## src/rtl/img_conv_host_seq_if.sv

```systemverilog
// img_conv_pkg / img_conv_host_seq_if
//
// Purpose:
//   img_conv_pkg holds the img_conv_top command opcodes.
//   img_conv_host_seq_if bundles the img_conv_top command port
//   (en/op/din/dout/busy) that the host sequencer drives.
//
// Ports (interface signals):
//   dut_en    1        command strobe, high for one cycle per issue
//   dut_op    opcode_t command opcode, OP_NOP when idle
//   dut_din   8        SET value on issue, pixel data while streaming in
//   dut_dout  8        readback value / output pixel from the core
//   dut_busy  1        core busy flag
//
// Modports:
//   master  host side (drives en/op/din)
//   slave   core side (drives dout/busy)

package img_conv_pkg;
    typedef enum logic [2:0] {
        OP_NOP       = 3'd0,
        OP_SET_NROWS = 3'd1,
        OP_SET_NCOLS = 3'd2,
        OP_SET_SIGMA = 3'd3,
        OP_IMG_RX    = 3'd4,
        OP_CONV      = 3'd5,
        OP_IMG_TX    = 3'd6
    } opcode_t;
endpackage

interface img_conv_host_seq_if;
    import img_conv_pkg::*;

    logic       dut_en;
    opcode_t    dut_op;
    logic [7:0] dut_din;
    logic [7:0] dut_dout;
    logic       dut_busy;

    modport master (output dut_en, output dut_op, output dut_din,
                    input  dut_dout, input dut_busy);
    modport slave  (input  dut_en, input dut_op, input dut_din,
                    output dut_dout, output dut_busy);
endinterface

```

## src/rtl/img_conv_host_seq.sv

```systemverilog
// img_conv_host_seq
//
// Purpose:
//   Host-side initiator for the img_conv_top command port. One start pulse
//   runs a whole job: SET_NROWS, SET_NCOLS, SET_SIGMA, IMG_RX (pixels in),
//   CONV, IMG_TX (pixels out). Any error ends the job early with done and a
//   sticky err/err_code.
//
// Ports:
//   clk, rst             clock, synchronous active-high reset
//   start                1-cycle job request, honoured only when idle
//   cfg_nrows/ncols/sigma  job configuration, captured at start
//   in_data/in_valid     pixel source, row-major
//   in_ready             pixel consumed this cycle
//   out_data/out_valid   captured output pixels (no backpressure)
//   seq_busy             job in progress
//   done                 1-cycle pulse at job end
//   err/err_code         sticky error flag and cause
//                        (0 none, 1 readback, 2 timeout, 3 underrun, 4 count)
//   bus                  img_conv_top command port (master modport)
//
// Build option:
//   HOST_READBACK_CHECK_EN  when defined, dut_dout is compared with the
//   value just written the cycle after every SET issue.

module img_conv_host_seq
    import img_conv_pkg::*;
#(
    parameter int TIMEOUT_CYCLES = 1024,
    parameter int CNT_W          = 16
) (
    input  logic                  clk,
    input  logic                  rst,
    input  logic                  start,
    input  logic [7:0]            cfg_nrows,
    input  logic [7:0]            cfg_ncols,
    input  logic [2:0]            cfg_sigma,
    input  logic [7:0]            in_data,
    input  logic                  in_valid,
    output logic                  in_ready,
    output logic [7:0]            out_data,
    output logic                  out_valid,
    output logic                  seq_busy,
    output logic                  done,
    output logic                  err,
    output logic [2:0]            err_code,
    img_conv_host_seq_if.master   bus
);

    localparam logic [3:0] S_IDLE    = 4'd0;
    localparam logic [3:0] S_SET_R   = 4'd1;
    localparam logic [3:0] S_SET_C   = 4'd2;
    localparam logic [3:0] S_SET_S   = 4'd3;
    localparam logic [3:0] S_RX_ISS  = 4'd4;
    localparam logic [3:0] S_RX_WAIT = 4'd5;
    localparam logic [3:0] S_RX_STRM = 4'd6;
    localparam logic [3:0] S_CV_ISS  = 4'd7;
    localparam logic [3:0] S_CV_HI   = 4'd8;
    localparam logic [3:0] S_CV_LO   = 4'd9;
    localparam logic [3:0] S_TX_ISS  = 4'd10;
    localparam logic [3:0] S_TX_WAIT = 4'd11;
    localparam logic [3:0] S_TX_STRM = 4'd12;
    localparam logic [3:0] S_FIN     = 4'd13;

    localparam int TMR_W = $clog2(TIMEOUT_CYCLES + 1);

    logic [3:0]       state, state_nxt;
    logic             set_gap;
    logic [7:0]       nrows_q, ncols_q;
    logic [2:0]       sigma_q;
    logic [CNT_W-1:0] n_q;
    logic [CNT_W-1:0] cnt;
    logic [TMR_W-1:0] timer;
    logic             err_q;
    logic [2:0]       err_code_q;
    logic [7:0]       out_data_q;
    logic             out_valid_q;

    logic [7:0]       rows_eff, cols_eff;
    logic             tmo;
    logic             fail;
    logic [2:0]       fail_code;
    logic             rb_bad;

    // A zero dimension is treated as 1, the same way the core does.
    assign rows_eff = (cfg_nrows == 8'd0) ? 8'd1 : cfg_nrows;
    assign cols_eff = (cfg_ncols == 8'd0) ? 8'd1 : cfg_ncols;

    // The timer restarts on every state change, so it measures time spent in
    // the current wait state; the last allowed cycle is TIMEOUT_CYCLES-1.
    assign tmo = (int'(timer) >= TIMEOUT_CYCLES - 1);

`ifdef HOST_READBACK_CHECK_EN
    logic [7:0] rb_exp;

    // The core echoes the written value on dout one cycle after a SET.
    always_comb begin
        rb_exp = 8'd0;
        rb_bad = 1'b0;
        case (state)
            S_SET_R: rb_exp = nrows_q;
            S_SET_C: rb_exp = ncols_q;
            S_SET_S: rb_exp = {5'd0, sigma_q};
            default: rb_exp = 8'd0;
        endcase
        if (set_gap && (state == S_SET_R || state == S_SET_C || state == S_SET_S))
            rb_bad = (bus.dut_dout != rb_exp);
    end
`else
    assign rb_bad = 1'b0;
`endif

    // Command port and pixel-source handshake are decoded from the state so
    // dut_en can only ever be a single-cycle strobe.
    always_comb begin
        bus.dut_en  = 1'b0;
        bus.dut_op  = OP_NOP;
        bus.dut_din = 8'd0;
        in_ready    = 1'b0;
        case (state)
            S_SET_R: if (!set_gap) begin
                bus.dut_en  = 1'b1;
                bus.dut_op  = OP_SET_NROWS;
                bus.dut_din = nrows_q;
            end
            S_SET_C: if (!set_gap) begin
                bus.dut_en  = 1'b1;
                bus.dut_op  = OP_SET_NCOLS;
                bus.dut_din = ncols_q;
            end
            S_SET_S: if (!set_gap) begin
                bus.dut_en  = 1'b1;
                bus.dut_op  = OP_SET_SIGMA;
                bus.dut_din = {5'd0, sigma_q};
            end
            S_RX_ISS: begin
                bus.dut_en = 1'b1;
                bus.dut_op = OP_IMG_RX;
            end
            S_RX_STRM: if (bus.dut_busy) begin
                in_ready    = 1'b1;
                bus.dut_din = in_data;
            end
            S_CV_ISS: begin
                bus.dut_en = 1'b1;
                bus.dut_op = OP_CONV;
            end
            S_TX_ISS: begin
                bus.dut_en = 1'b1;
                bus.dut_op = OP_IMG_TX;
            end
            default: ;
        endcase
    end

    // Next-state logic. Every error routes straight to FIN, which is why the
    // first error of a job is also the only one recorded.
    always_comb begin
        state_nxt = state;
        fail      = 1'b0;
        fail_code = 3'd0;
        case (state)
            S_IDLE:    if (start) state_nxt = S_SET_R;
            S_SET_R:   if (set_gap) begin
                           if (rb_bad) begin fail = 1'b1; fail_code = 3'd1; end
                           else state_nxt = S_SET_C;
                       end
            S_SET_C:   if (set_gap) begin
                           if (rb_bad) begin fail = 1'b1; fail_code = 3'd1; end
                           else state_nxt = S_SET_S;
                       end
            S_SET_S:   if (set_gap) begin
                           if (rb_bad) begin fail = 1'b1; fail_code = 3'd1; end
                           else state_nxt = S_RX_ISS;
                       end
            S_RX_ISS:  state_nxt = S_RX_WAIT;
            S_RX_WAIT: if (bus.dut_busy) state_nxt = S_RX_STRM;
                       else if (tmo) begin fail = 1'b1; fail_code = 3'd2; end
            S_RX_STRM: if (bus.dut_busy) begin
                           if (!in_valid) begin fail = 1'b1; fail_code = 3'd3; end
                       end else if (cnt != n_q) begin
                           fail = 1'b1; fail_code = 3'd4;
                       end else begin
                           state_nxt = S_CV_ISS;
                       end
            S_CV_ISS:  state_nxt = S_CV_HI;
            S_CV_HI:   if (bus.dut_busy) state_nxt = S_CV_LO;
                       else if (tmo) begin fail = 1'b1; fail_code = 3'd2; end
            S_CV_LO:   if (!bus.dut_busy) state_nxt = S_TX_ISS;
                       else if (tmo) begin fail = 1'b1; fail_code = 3'd2; end
            S_TX_ISS:  state_nxt = S_TX_WAIT;
            S_TX_WAIT: if (bus.dut_busy) state_nxt = S_TX_STRM;
                       else if (tmo) begin fail = 1'b1; fail_code = 3'd2; end
            S_TX_STRM: if (!bus.dut_busy) begin
                           if (cnt != n_q) begin fail = 1'b1; fail_code = 3'd4; end
                           else state_nxt = S_FIN;
                       end
            S_FIN:     state_nxt = S_IDLE;
            default:   state_nxt = S_IDLE;
        endcase
        if (fail) state_nxt = S_FIN;
    end

    // State, counters and captured job parameters. The pixel counter
    // saturates so an overlong stream can never wrap back onto N.
    always_ff @(posedge clk) begin
        if (rst) begin
            state       <= S_IDLE;
            set_gap     <= 1'b0;
            nrows_q     <= 8'd0;
            ncols_q     <= 8'd0;
            sigma_q     <= 3'd0;
            n_q         <= '0;
            cnt         <= '0;
            timer       <= '0;
            err_q       <= 1'b0;
            err_code_q  <= 3'd0;
            out_data_q  <= 8'd0;
            out_valid_q <= 1'b0;
        end else begin
            state   <= state_nxt;
            set_gap <= (state_nxt == state) ? ~set_gap : 1'b0;

            if (state_nxt != state) timer <= '0;
            else                    timer <= timer + TMR_W'(1);

            if (state_nxt != state)
                cnt <= '0;
            else if ((state == S_RX_STRM || state == S_TX_STRM) && bus.dut_busy && cnt != '1)
                cnt <= cnt + CNT_W'(1);

            if (state == S_IDLE && start) begin
                nrows_q    <= rows_eff;
                ncols_q    <= cols_eff;
                sigma_q    <= cfg_sigma;
                n_q        <= CNT_W'(rows_eff) * CNT_W'(cols_eff);
                err_q      <= 1'b0;
                err_code_q <= 3'd0;
            end

            if (fail) begin
                err_q      <= 1'b1;
                err_code_q <= fail_code;
            end

            out_valid_q <= (state == S_TX_STRM) && bus.dut_busy;
            if ((state == S_TX_STRM) && bus.dut_busy)
                out_data_q <= bus.dut_dout;
        end
    end

    assign out_data  = out_data_q;
    assign out_valid = out_valid_q;
    assign seq_busy  = (state != S_IDLE);
    assign done      = (state == S_FIN);
    assign err       = err_q;
    assign err_code  = err_code_q;

endmodule

```

## src/flat_wrapper.sv

```systemverilog
// flat-port wrapper written by rule: the top's interface ports become plain ports
module img_conv_host_seq_flat import img_conv_pkg::*;
#(
    parameter int TIMEOUT_CYCLES = 1024,
    parameter int CNT_W          = 16
)
  (clk, rst, start, cfg_nrows, cfg_ncols, cfg_sigma, in_data, in_valid, in_ready, out_data, out_valid, seq_busy, done, err, err_code, bus_dut_en, bus_dut_op, bus_dut_din, bus_dut_dout, bus_dut_busy);
  img_conv_host_seq_if bus_i ();
  input  logic clk;
  input  logic rst;
  input  logic start;
  input  logic [7:0] cfg_nrows;
  input  logic [7:0] cfg_ncols;
  input  logic [2:0] cfg_sigma;
  input  logic [7:0] in_data;
  input  logic in_valid;
  output logic in_ready;
  output logic [7:0] out_data;
  output logic out_valid;
  output logic seq_busy;
  output logic done;
  output logic err;
  output logic [2:0] err_code;
  output wire logic [$bits(bus_i.dut_en)-1:0] bus_dut_en;
  output wire logic [$bits(bus_i.dut_op)-1:0] bus_dut_op;
  output wire logic [$bits(bus_i.dut_din)-1:0] bus_dut_din;
  input wire logic [$bits(bus_i.dut_dout)-1:0] bus_dut_dout;
  input wire logic [$bits(bus_i.dut_busy)-1:0] bus_dut_busy;
  assign bus_dut_en = bus_i.dut_en;
  assign bus_dut_op = bus_i.dut_op;
  assign bus_dut_din = bus_i.dut_din;
  assign bus_i.dut_dout = bus_dut_dout;
  assign bus_i.dut_busy = bus_dut_busy;
  img_conv_host_seq #(.TIMEOUT_CYCLES(TIMEOUT_CYCLES), .CNT_W(CNT_W)) u_core (.clk(clk), .rst(rst), .start(start), .cfg_nrows(cfg_nrows), .cfg_ncols(cfg_ncols), .cfg_sigma(cfg_sigma), .in_data(in_data), .in_valid(in_valid), .in_ready(in_ready), .out_data(out_data), .out_valid(out_valid), .seq_busy(seq_busy), .done(done), .err(err), .err_code(err_code), .bus(bus_i));
endmodule
```

## config.mk

```make
export PLATFORM = ihp-sg13g2
export DESIGN_NAME = img_conv_host_seq_flat
export DESIGN_NICKNAME = d
export VERILOG_FILES = /design/src/rtl/img_conv_host_seq_if.sv /design/src/rtl/img_conv_host_seq.sv /design/src/flat_wrapper.sv
export SDC_FILE = /design/constraint.sdc
export NUM_CORES = 1
export LEC_CHECK = 0
export BUFFER_PORTS_ARGS = -buffer_cell sg13g2_buf_2
export CORE_MARGIN = 24
export CORE_UTILIZATION = 55
export DETAILED_ROUTE_END_ITERATION = 10
export HOLD_SLACK_MARGIN = 0.03
export PLACE_DENSITY = 0.78
export SYNTH_ARGS = -nofsm -noshare
export SYNTH_HDL_FRONTEND = slang
export SYNTH_SLANG_ARGS = --single-unit
```

## constraint.sdc

```tcl
create_clock -name clk -period 2.78 [get_ports clk]
set_clock_uncertainty 0.15 [all_clocks]
set_input_delay 0.278 -clock clk [delete_from_list [all_inputs] [get_ports clk]]
set_output_delay 0.278 -clock clk [all_outputs]
set_load 0.02 [all_outputs]
```

== Yosys cells after proc, flatten, opt, wreduce, memory -nomap -nowiden ==
Cells that the tools add are included.

* Output and inout port bits: 28
* Input port bits: 40
* Word-level logic and storage cells: 99
* Bits in registers: 80

* Reduce and logical (&&, ||, !) cells: 15
* Add/subtract/negate cells: 2
* $mul: 1
* Equality and inequality tests: 17
* Multiplexer cells: 49
* $lt $le $gt $ge: 1
* Bitwise logic cells: 2

{| class="wikitable"
|+ Operator list
! cell !! count
|-
| $mux W4 || 13
|-
| $pmux W4 S13 || 1
|-
| $mux W8 || 5
|-
| $pmux W8 S4 || 1
|-
| $eq A4 B4 Y1 const B || 6
|-
| $mux W3 || 8
|-
| $pmux W3 S6 || 1
|-
| $add A16 B1 Y16 const B || 1
|-
| $eq A4 B3 Y1 const B || 4
|-
| $logic_not A8 Y1 || 2
|-
| $mul A8 B8 Y16 || 1
|-
| $ne A16 B16 Y1 || 1
|-
| $ne A16 B16 Y1 const B || 1
|-
| $mux W1 || 13
|-
| $pmux W3 S4 || 1
|-
| $add A11 B1 Y11 const B || 1
|-
| $ge A11 B10 Y1 const B || 1
|-
| $reduce_or A3 Y1 || 3
|-
| $eq A4 B2 Y1 const B || 2
|-
| $mux W2 || 4
|-
| $eq A4 B1 Y1 const B || 1
|-
| $eq A4 B4 Y1 || 1
|-
| $logic_and A1 B1 Y1 || 4
|-
| $logic_not A4 Y1 || 1
|-
| 8 further kinds || 10
|}

== Depth between registers and ports, before layout ==
Gate-level depths: netlist of the first run.

* Depth after elaboration: 8
* Gate-level depth with buffers: 21
* Mapped depth without buffers: 16

== Worst setup path after synthesis of the first run ==
OpenSTA, ideal clock, no wires.

* Path type: input to register
* Start: in cfg_nrows[4]
* End: reg u_core.n_q[14]
* Buffers on the path: 3
* Cell stages on the path: 19
* Library setup time: 128 ps
* Arrival: 2642 ps
* Slack: -140 ps
* Path through: buf_8 > nor4_2 > a21o_2 > buf_8 > a221oi_1 > nor4_2 > xnor2_1 > nand3b_1 > and4_1 > buf_4 > o21ai_1 > a221oi_1 > o21ai_1 > and4_1 > o21ai_1 > nand4_1 > a21oi_2 > and4_1 > nor4_2

* Cells in the longest elaborated chain, start to end: 3

{| class="wikitable"
|+ RTL lines
! element !! RTL line !! RTL
|-
| from (decl) || flat_wrapper.sv:12 || <nowiki>input logic [7:0] cfg_nrows;</nowiki>
|-
| $logic_not A8 Y1 || img_conv_host_seq.sv:86 || <nowiki>assign rows_eff = (cfg_nrows == 8'd0) ? 8'd1 : cfg_nrows;</nowiki>
|-
| $mux W8 (*) || img_conv_host_seq.sv:86 ||
|-
| $mul A8 B8 Y16 (*) || img_conv_host_seq.sv:236 || <nowiki>n_q <= CNT_W'(rows_eff) * CNT_W'(cols_eff);</nowiki>
|-
| to (signal assigned) || img_conv_host_seq.sv:236 ||
|-
| to (decl) || img_conv_host_seq.sv:71 || <nowiki>logic [CNT_W-1:0] n_q;</nowiki>
|}

Every way passes the cells marked *; elsewhere a longest branch is shown, timed or not.
A chain may end at the register's enable or synchronous reset.

== Final worst setup path of the first run ==
* Start: in cfg_nrows[4]
* End: reg u_core.n_q[12]

The elaborated chain is that of the path after synthesis.

==> results of run 1 <==
==> registers in the layout, summed over array words and instances (netlist names), 4 cells and up <==
name	count
u_core.cnt	16
u_core.n_q	16
u_core.timer	11
u_core.ncols_q	8
u_core.nrows_q	8
u_core.out_data	8
u_core.state	4
==> worst max-delay path, cell delays in order <==
cell and delay [ns]:
buf_16 0.06, nor4_2 0.15, a21o_2 0.19, a221oi_1 0.12, nor4_2 0.20, xnor2_1 0.19, nand3b_1 0.12, and4_1 0.19
o21ai_1 0.10, a221oi_1 0.25, o21ai_1 0.13, and4_1 0.12, o21ai_1 0.09, nand4_1 0.17, buf_2 0.14, a21o_1 0.11
nand3_1 0.04, a21oi_1 0.07
==> cell usage in the layout, fill, tap and decap left out, types with 29 or more instances in the layout <==
cell and instances:
buf_1 175, xor2_1 56, a21oi_1 80, xnor2_1 72, dfrbpq_1 80, o21ai_1 57, tiehi 80, nand2_1 174
and2_1 31, inv_1 29, buf_2 87, nor2_1 100
==> final timing paths <==
path,startpoint,end,slack [ns],cells after the start
setup / recovery,cfg_nrows[4],u_core.n_q[12],0.08,18
hold / removal,in_valid,u_core.err_code[0],0.06,4
setup reg to reg,u_core.timer[0],u_core.timer[4],0.24,13
hold reg to reg,u_core.timer[0],u_core.timer[0],0.15,1
==> what timing repair did <==
item / in CTS / in global routing
endpoints found under the setup margin: 0 / 6
setup buffers: 0 / 11
endpoints found under the hold margin: 11 / 0
hold buffers: 11 / 0
resized for setup: 0 / 19
==> per-stage QoR <==
| stage | cell area [µm²] | util [%] | instances | setup slack, ns |
|---|---|---|---|---|
| floorplan | 13100 | - | 1039 | -0.0619 |
| global placement | 14300 | 64.4 | 1216 | -0.0973 |
| detailed placement | 14300 | 64.4 | 1216 | -0.162 |
| CTS | 15200 | 68.6 | 1244 | 0.140 |
| global route | 15400 | 69.5 | 1254 | -0.0749 |
| finish | 15400 | 69.5 | 1254 | 0.0792 |
==> layout make-up <==
cell class	count	area [µm²]
inverter	29	158
sequential	80	3920
multi-input combinational	770	7660
tie	80	581
timing repair buffer	278	2380
clock buffer	17	749
fill	1096	6780
==> power groups by stage <==
| stage | logic [mW] | registers, mW | clock network, mW |
|---|---|---|---|
| 5_1_grt | 1.36 | 1.73 | 1.28 |
| 2_1_floorplan | 0.855 | 1.72 | 0 |
| 3_5_place_dp | 1.16 | 1.74 | 0 |
| 3_3_place_gp | 1.13 | 1.73 | 0 |
| 4_1_cts | 1.17 | 1.72 | 1.24 |
| 6_report | 1.23 | 1.72 | 1.22 |
==> cells by family (layout without fill, tap and decap cells) <==
group,after synthesis,count (layout),share of synthesized area (%)
flops,80,80,31.4
buf+inv,109,324,7.84
other cells,1,80,0.0581
mux,6,6,0.871
xor+xnor,128,128,14.9
simple gates,451,451,30.3
compound gates,185,185,14.7
==> routing by layer <==
metal   track usage [%]  vias up  wire length (µm)
Metal2             23.6     3209             14300
Metal5                0        -                 0
Metal1                -     3749                 -
Metal4           0.0678        0              1380
Metal3             12.5      218             10300
==> impl_metrics.yaml, run 1 <==
outcome:
  status: "finished with violations"
  violations: "max-fanout violations"
critical_path:
  worstSetupEndpointType: "flip-flop"
  crit_path_start_kind: "input port"
  crit_arrival_ns: 2.72
  cp_max_fo: 7
  path_class: "in2reg"
  cp.required_ns: 2.80
final_layout:
  area_delta_synth_final_pct: 23.5
  fin_nets: 1296
  antenna_cells: 0
  drive_gt1_share_pct: 10.4
power_and_ir_drop:
  cellLeakagePower_nw: 513
  p_seq_share_pct: 41.4
  pwr-share-clk_pct: 29.2
  p_sw_mw: 1.08
  p_comb_share_pct: 29.4
  peakVddDrop_uv: 4250
  finalPower_mw: 4.17
  p_int_mw: 3.09
  p_per_area_nw_per_um2: 270
  netSwitchingFraction_pct: 25.8
cts:
  cts.sinks: 80
  cts-htree-levels: 4
  clkSlewWorstSetupHoldPaths_ns: 0.03
  cts-buffers-inserted: 17
  cts_buffer_depth: 2
  cts_tree: "done"
  clockRootBuffer: "buf_8"
  clock_latency_ns: 0.29
sta:
  post-route-min-period_ns: 2.70
  rsz0062_at_grt: "yes"
  fanout_violations: 1
  hold-worst-slack_ns: 0.0632
  slew_headroom_pct: 84.2
  fmaxAchievable_mhz: 370
  post-route-period-util_pct: 97.1
  tightest_slew_ns: 0.397
  hold_viol_final: 0
  setup_viol: 0
  slew_viol_final: 0
  tns_ns: 0
floorplan:
  die_width_um: 199
  die_area_um2: 39500
  n_tap_cell: 0
  ioPinCount: 68
  initial_core_util_pct: 56.3
  die_y_um: 199
  core_um2: 22200
  rows: 39
detailed_routing:
  drc: 0
  drtPass1Iterations: 5
  avgViaCountPerCell: 5.72
  wire_per_inst_um: 20.7
  drt_iter0_markers: 430
  dr_total_vias: 7176
  wl_um: 26000
  ant_nets: 0
synth:
  yosysSeqAreaShare_pct: 31.4
  yosysWarningCount: 1
  syn_avg_cell_area_um2: 13.0
  synth_seq_cells: 80
  netlist_instances: 960
  yosys.area.top_type: "dfrbpq_1"
  synthFlopType: "dfrbpq_1"
  yosys-top-cells-area: "dfrbpq_1 (31%), nand2_1 (10%), xnor2_1 (8.4%), xor2_1 (6.5%), a21oi_1 (5.8%)"
  netlist_area_um2: 12500
  synth_top_area_share_pct: 31.4
  yosysMostFrequentCell: "nand2_1"
  yosysUniqueCellTypes: 37
  yosys-top-cells-count: "nand2_1 (176), nor2_1 (100), a21oi_1 (80), dfrbpq_1 (80), xnor2_1 (72)"
global_route:
  overflow: 0
  grt_max_degree: 17
  grt_pass1_wl_um: 41300
  track_usage_pct: 8.73
  antenna_found_initial: 0
  grt_pass1_vias: 6887
flow_run:
  maxCapViolCount: 0
placement:
  gp_congestion: 0.485
  dp.final_hpwl_um: 20300
  io_buffers: 67
min_path:
  hold_class: "in2reg"
No activity file was read; power rests on OpenSTA's default activity.
==> run 2: changes to the inputs <==
--- a/config.mk
+++ b/config.mk
@@ -5,7 +5,7 @@
 export SDC_FILE = /design/constraint.sdc
 export NUM_CORES = 1
 export LEC_CHECK = 0
-export BUFFER_PORTS_ARGS = -buffer_cell sg13g2_buf_2
+export BUFFER_PORTS_ARGS = -buffer_cell sg13g2_buf_4
 export CORE_MARGIN = 24
 export CORE_UTILIZATION = 55
 export DETAILED_ROUTE_END_ITERATION = 10
==> run 2 against run 1 <==
  * The run still ends with max-fanout violations unresolved
  * Sequential share of layout area down 0.42 points
  * Combinational power about the same
  * Final cell count fell by 0.80%
  * Routed wire length down 0.35%
  * Fmax is 1.3% lower
  * First-iteration DRC count grew 5.8%
  * Critical endpoint unchanged
==> impl_metrics.yaml, run 2 (synthesis results as in run 1) <==
outcome:
  status: "finished with violations"
  violations: "max-fanout violations"
power_and_ir_drop:
  cellLeakagePower_nw: 505
  finalPower_mw: 4.18
  p_per_area_nw_per_um2: 266
  peakVddDrop_uv: 4600
min_path:
  hold_class: "reg2reg"
placement:
  dpl-instance-area_um2: 14600
  gp_congestion: 0.483
  place_ws_ns: -0.187
  io_buffers: 67
  placedCellCount: 1207
  dp.final_hpwl_um: 20300
detailed_routing:
  drt_iter0_markers: 455
  drtPass1Iterations: 4
  wire_per_inst_um: 20.8
  drc: 0
  wl_um: 25900
  avgViaCountPerCell: 5.63
  ant_nets: 0
  dr_total_vias: 7006
critical_path:
  cp-startpoint: "cfg_nrows[4]"
  crit_path_start_kind: "input port"
  endpoint: "u_core.n_q[12]"
  cp.required_ns: 2.79
  worstSetupEndpointType: "flip-flop"
  rrSetupSlack_ns: 0.33
  worstReg2RegEnd: "u_core.timer[4]"
  path_class: "in2reg"
  r2r_cells: 14
  cp_max_fo: 6
  crit_arrival_ns: 2.75
  timing.rr.start: "u_core.timer[0]"
cts:
  cts-htree-levels: 4
  cts-buffers-inserted: 17
  cts.sinks: 80
  cts_buffer_depth: 2
  cts_tree: "done"
  clockRootBuffer: "buf_8"
  clock_latency_ns: 0.30
  clkSlewWorstSetupHoldPaths_ns: 0.03
global_route:
  track_usage_pct: 8.67
  overflow: 0
  antenna_found_initial: 0
  grt_max_degree: 17
  grt_pass1_vias: 6789
  grt_pass1_wl_um: 40800
sta:
  hold-worst-slack_ns: 0.146
  tns_ns: 0
  fanout_violations: 1
  rsz0062_at_grt: "yes"
  setup_viol: 0
  setup_ws_ns: 0.0426
  slew_viol_final: 0
  tightest_slew_ns: 0.345
  slew_headroom_pct: 86.2
  hold_viol_final: 0
  post-route-period-util_pct: 98.5
  post-route-min-period_ns: 2.74
  fmaxAchievable_mhz: 365
final_layout:
  multiInputGateArea_um2: 7640
  mostFrequentLayoutCells: "nand2_1 (175), buf_1 (167), nor2_1 (100)"
  finalNonFillerCells: 1244
  n_fill_cell: 1086
  final_area_um2: 15700
  drive_gt1_share_pct: 9.89
  fin_nets: 1286
  area_delta_synth_final_pct: 25.6
  antenna_cells: 0
  register_area_um2: 3920
  final_common_cell: "nand2_1"
  utilization_pct: 70.7
  top_regs: "u_core.cnt x16, u_core.n_q x16, u_core.timer x11"
floorplan:
  die_y_um: 199
  die_width_um: 199
  die_area_um2: 39500
  ioPinCount: 68
  rows: 39
  core_um2: 22200
  initial_core_util_pct: 56.3
  n_tap_cell: 0
flow_run:
  maxCapViolCount: 0
## run 2: worst max-delay path, stage by stage
cell      delay (ns)
buf_16          0.06
nor4_2          0.15
a21o_2          0.19
buf_2           0.11
and4_1          0.15
nor4_2          0.05
buf_1           0.08
xnor2_1         0.11
mux2_1          0.15
and4_1          0.15
o21ai_1         0.11
a221oi_1        0.27
o21ai_1         0.15
and4_1          0.11
o21ai_1         0.09
nand4_1         0.18
buf_2           0.14
nand2_2         0.04
nand3_1         0.10
a21oi_1         0.10
## run 2: worst min-delay path by stage
stage | from | to | slack [ns] | cells after the start
2_1_floorplan | u_core.timer[0] | u_core.timer[0] | 0.12 | 1
3_3_place_gp | u_core.timer[0] | u_core.timer[0] | 0.14 | 1
3_5_place_dp | u_core.timer[0] | u_core.timer[0] | 0.14 | 1
4_1_cts | cfg_ncols[6] | u_core.ncols_q[6] | 0.14 | 4
5_1_grt | cfg_ncols[6] | u_core.ncols_q[6] | 0.14 | 4
6_report | u_core.nrows_q[5] | u_core.nrows_q[5] | 0.15 | 2
## run 2: metal layers
metal | routed length [µm] | vias up | share of wire (%) | track usage, %
Metal1 | - | 3734 | - | -
Metal2 | 14700 | 3089 | 57 | 23.1
Metal3 | 10200 | 181 | 39 | 12.7
Metal4 | 963 | 2 | 3.7 | 0
Metal5 | 18 | - | 0.070 | 0
## run 2: report_power, final
part           internal [mW]  switching (mW)
sequential              1.68          0.0429
clock                  0.860           0.369
combinational          0.563           0.669
total                   3.10            1.08
## run 2: cell type report
cell class	count	area share (%)
clock buffer	17	4.77
tie	80	3.70
multi-input combinational	770	48.6
sequential	80	25.0
inverter	29	1.01
timing repair buffer	268	16.9
## run 2: what timing repair did
item | CTS | global route
hold buffers | 13 | 0
setup buffers | 0 | 7
gates resized for setup | 0 | 9
endpoints found under the setup margin | 0 | 6
endpoints found under the hold margin | 16 | 0
==> run 3: changes to the inputs <==
--- a/config.mk
+++ b/config.mk
@@ -8,9 +8,11 @@
 export BUFFER_PORTS_ARGS = -buffer_cell sg13g2_buf_4
 export CORE_MARGIN = 24
 export CORE_UTILIZATION = 55
+export CTS_BUF_LIST = sg13g2_buf_4 sg13g2_buf_8 sg13g2_buf_16
 export DETAILED_ROUTE_END_ITERATION = 10
 export HOLD_SLACK_MARGIN = 0.03
 export PLACE_DENSITY = 0.78
 export SYNTH_ARGS = -nofsm -noshare
 export SYNTH_HDL_FRONTEND = slang
 export SYNTH_SLANG_ARGS = --single-unit
+export TNS_END_PERCENT = 30
==> constraint.sdc (replaced) <==
create_clock -name clk -period 2.78 [get_ports clk]
set_clock_uncertainty 0.15 [all_clocks]
set_input_delay 0.834 -clock clk [delete_from_list [all_inputs] [get_ports clk]]
set_output_delay 0.834 -clock clk [all_outputs]
set_load 0.02 [all_outputs]
==> run 3 against run 2 <==
  * The flow finishes with violations (max-fanout violations, negative setup slack)
  * Register-to-register slack better by 0.05 ns
  * Utilization up 1.8 points
  * Critical path type unchanged
  * Critical endpoint is now u_core.n_q[14]
  * Total power up 1.5%
  * Non-clock buffer count up 64
==> impl_metrics.yaml, run 3 (synthesis results as in run 1) <==
global_route:
  grt_max_degree: 17
  grt_pass1_wl_um: 42000
  grt_pass1_vias: 7072
  overflow: 0
  track_usage_pct: 8.87
  antenna_found_initial: 0
final_layout:
  utilization_pct: 72.5
  final_area_um2: 16100
  fin_nets: 1350
  final_common_cell: "buf_1"
  n_fill_cell: 1098
  top_regs: "u_core.cnt x16, u_core.n_q x16, u_core.timer x11"
  drive_gt1_share_pct: 9.56
  antenna_cells: 0
  mostFrequentLayoutCells: "buf_1 (242), nand2_1 (174), nor2_1 (100)"
  area_delta_synth_final_pct: 28.9
cts:
  cts.sinks: 80
  cts-htree-levels: 4
  clockRootBuffer: "buf_8"
  cts_tree: "done"
  cts_buffer_depth: 2
  cts-buffers-inserted: 17
  clock_latency_ns: 0.30
  ctsHoldBuffers: 0
  clkSlewWorstSetupHoldPaths_ns: 0.03
placement:
  dpl-instance-area_um2: 15100
  dp.final_hpwl_um: 20700
  gp_congestion: 0.487
  place_ws_ns: -0.738
  io_buffers: 67
detailed_routing:
  dr_total_vias: 7327
  drt_iter0_markers: 490
  routed-wl-metal3_um: 10000
  wl_metal2_um: 14500
  wl_um: 25900
  ant_nets: 0
  wire_per_inst_um: 19.8
  drtPass1Iterations: 5
  drc: 0
  avgViaCountPerCell: 5.60
  wl_metal4_um: 1310
critical_path:
  path_class: "in2reg"
  cp_top_family: "simple AND/OR/NAND/NOR gates"
  cp_max_fo: 6
  worst_path_most_repeated_cell: "nor4_2"
  cp.buffers_inverters: 3
  crit_arrival_ns: 3.25
  rrSetupSlack_ns: 0.38
  cp.required_ns: 2.79
  cp_cell_sequence: "buf_16, nor4_2, a21o_2, a221oi_1, nor4_2, xnor2_1, nand3b_1, and4_1, o21ai_1, a221oi_1, buf_2, o21ai_1, and4_1, o21ai_1, nand4_1, buf_2, a21oi_2, nor4_2, nor4_2"
  crit_path_start_kind: "input port"
  slowest_delay_ns: 0.21
  cp_slowest_cell: "nor4_2"
  worstSetupEndpointType: "flip-flop"
floorplan:
  die_y_um: 199
  core_um2: 22200
  ioPinCount: 68
  initial_core_util_pct: 56.3
  n_tap_cell: 0
  rows: 39
  die_width_um: 199
  die_area_um2: 39500
sta:
  post-route-period-util_pct: 116
  hold_viol_final: 0
  slew_headroom_pct: 87.8
  setup_ws_ns: -0.456
  fanout_violations: 1
  tightest_slew_ns: 0.307
  hold-worst-slack_ns: 0.147
  fmaxAchievable_mhz: 309
  slew_viol_final: 0
  setup_viol: 8
  rsz0062_at_grt: "yes"
  post-route-min-period_ns: 3.24
power_and_ir_drop:
  cellLeakagePower_nw: 478
  p_per_area_nw_per_um2: 263
  peakVddDrop_uv: 4990
min_path:
  hold_class: "reg2reg"
outcome:
  status: "finished with violations"
  violations: "max-fanout violations, negative setup slack"
flow_run:
  maxCapViolCount: 0
run 3: cell types whose count changed in the layout (fill, tap and decap cells not counted), sizes merged:
cell,change
buf,+77
dlygate4sd3,-13
run 3: final cells by class:
| cell class | instances | area, µm² | area share [%] |
|---|---|---|---|
| clock buffers | 17 | 749 | 4.65 |
| inverters | 29 | 158 | 0.980 |
| multi-input cells | 770 | 7640 | 47.4 |
| flip-flops and latches | 80 | 3920 | 24.3 |
| tie cells | 80 | 581 | 3.60 |
| repair buffers | 332 | 3060 | 19.0 |
run 3: path summary, 6_finish.rpt:
check,start,to,cells past startpoint
worst min register to register,u_core.timer[0],u_core.timer[0],1
worst min-delay path,u_core.timer[0],u_core.timer[0],1
worst max register to register,u_core.timer[0],u_core.cnt[12],14
worst max-delay path,cfg_nrows[3],u_core.n_q[14],19
run 3: power by group:
| part | internal [mW] | switching (mW) |
|---|---|---|
| combinational | 0.607 | 0.692 |
| clock | 0.860 | 0.362 |
| sequential | 1.68 | 0.0451 |
run 3: worst register-to-register path: stages (launching register included):
cell      delay (ns)
dfrbpq_1        0.21
nand3_1         0.13
nor2_1          0.14
and3_1          0.17
and2_1          0.14
nand4_1         0.20
nand2b_1        0.09
a21oi_1         0.12
nand2_1         0.15
a21oi_1         0.12
o21ai_1         0.11
nand4_1         0.14
buf_1           0.16
buf_1           0.15
nor2_1          0.09
run 3: repair_timing:
action	in CTS	in global routing
gates resized for setup	4	9
endpoints found under the setup margin	8	9
pin swaps	15	21
setup buffers	17	13
cloned	0	0
run 3: through the flow:
step / cells / TNS (ns) / total power [mW]
finish: 1308 / -3.11 / 4.24
global route: 1308 / -4.47 / 4.45
floorplan: 1039 / -4.07 / 2.57
global placement: 1269 / -4.65 / 2.92
detailed placement: 1269 / -5.31 / 2.95
CTS: 1303 / -2.65 / 4.23
run 3: routing by layer:
layer / vias to the layer above / track usage [%] / part of all wire (%)
Metal1: 3870 / - / -
Metal2: 3216 / 24.0 / 56
Metal3: 239 / 12.7 / 39
Metal4: 2 / 0.147 / 5.1
Metal5: - / 0 / 0.019
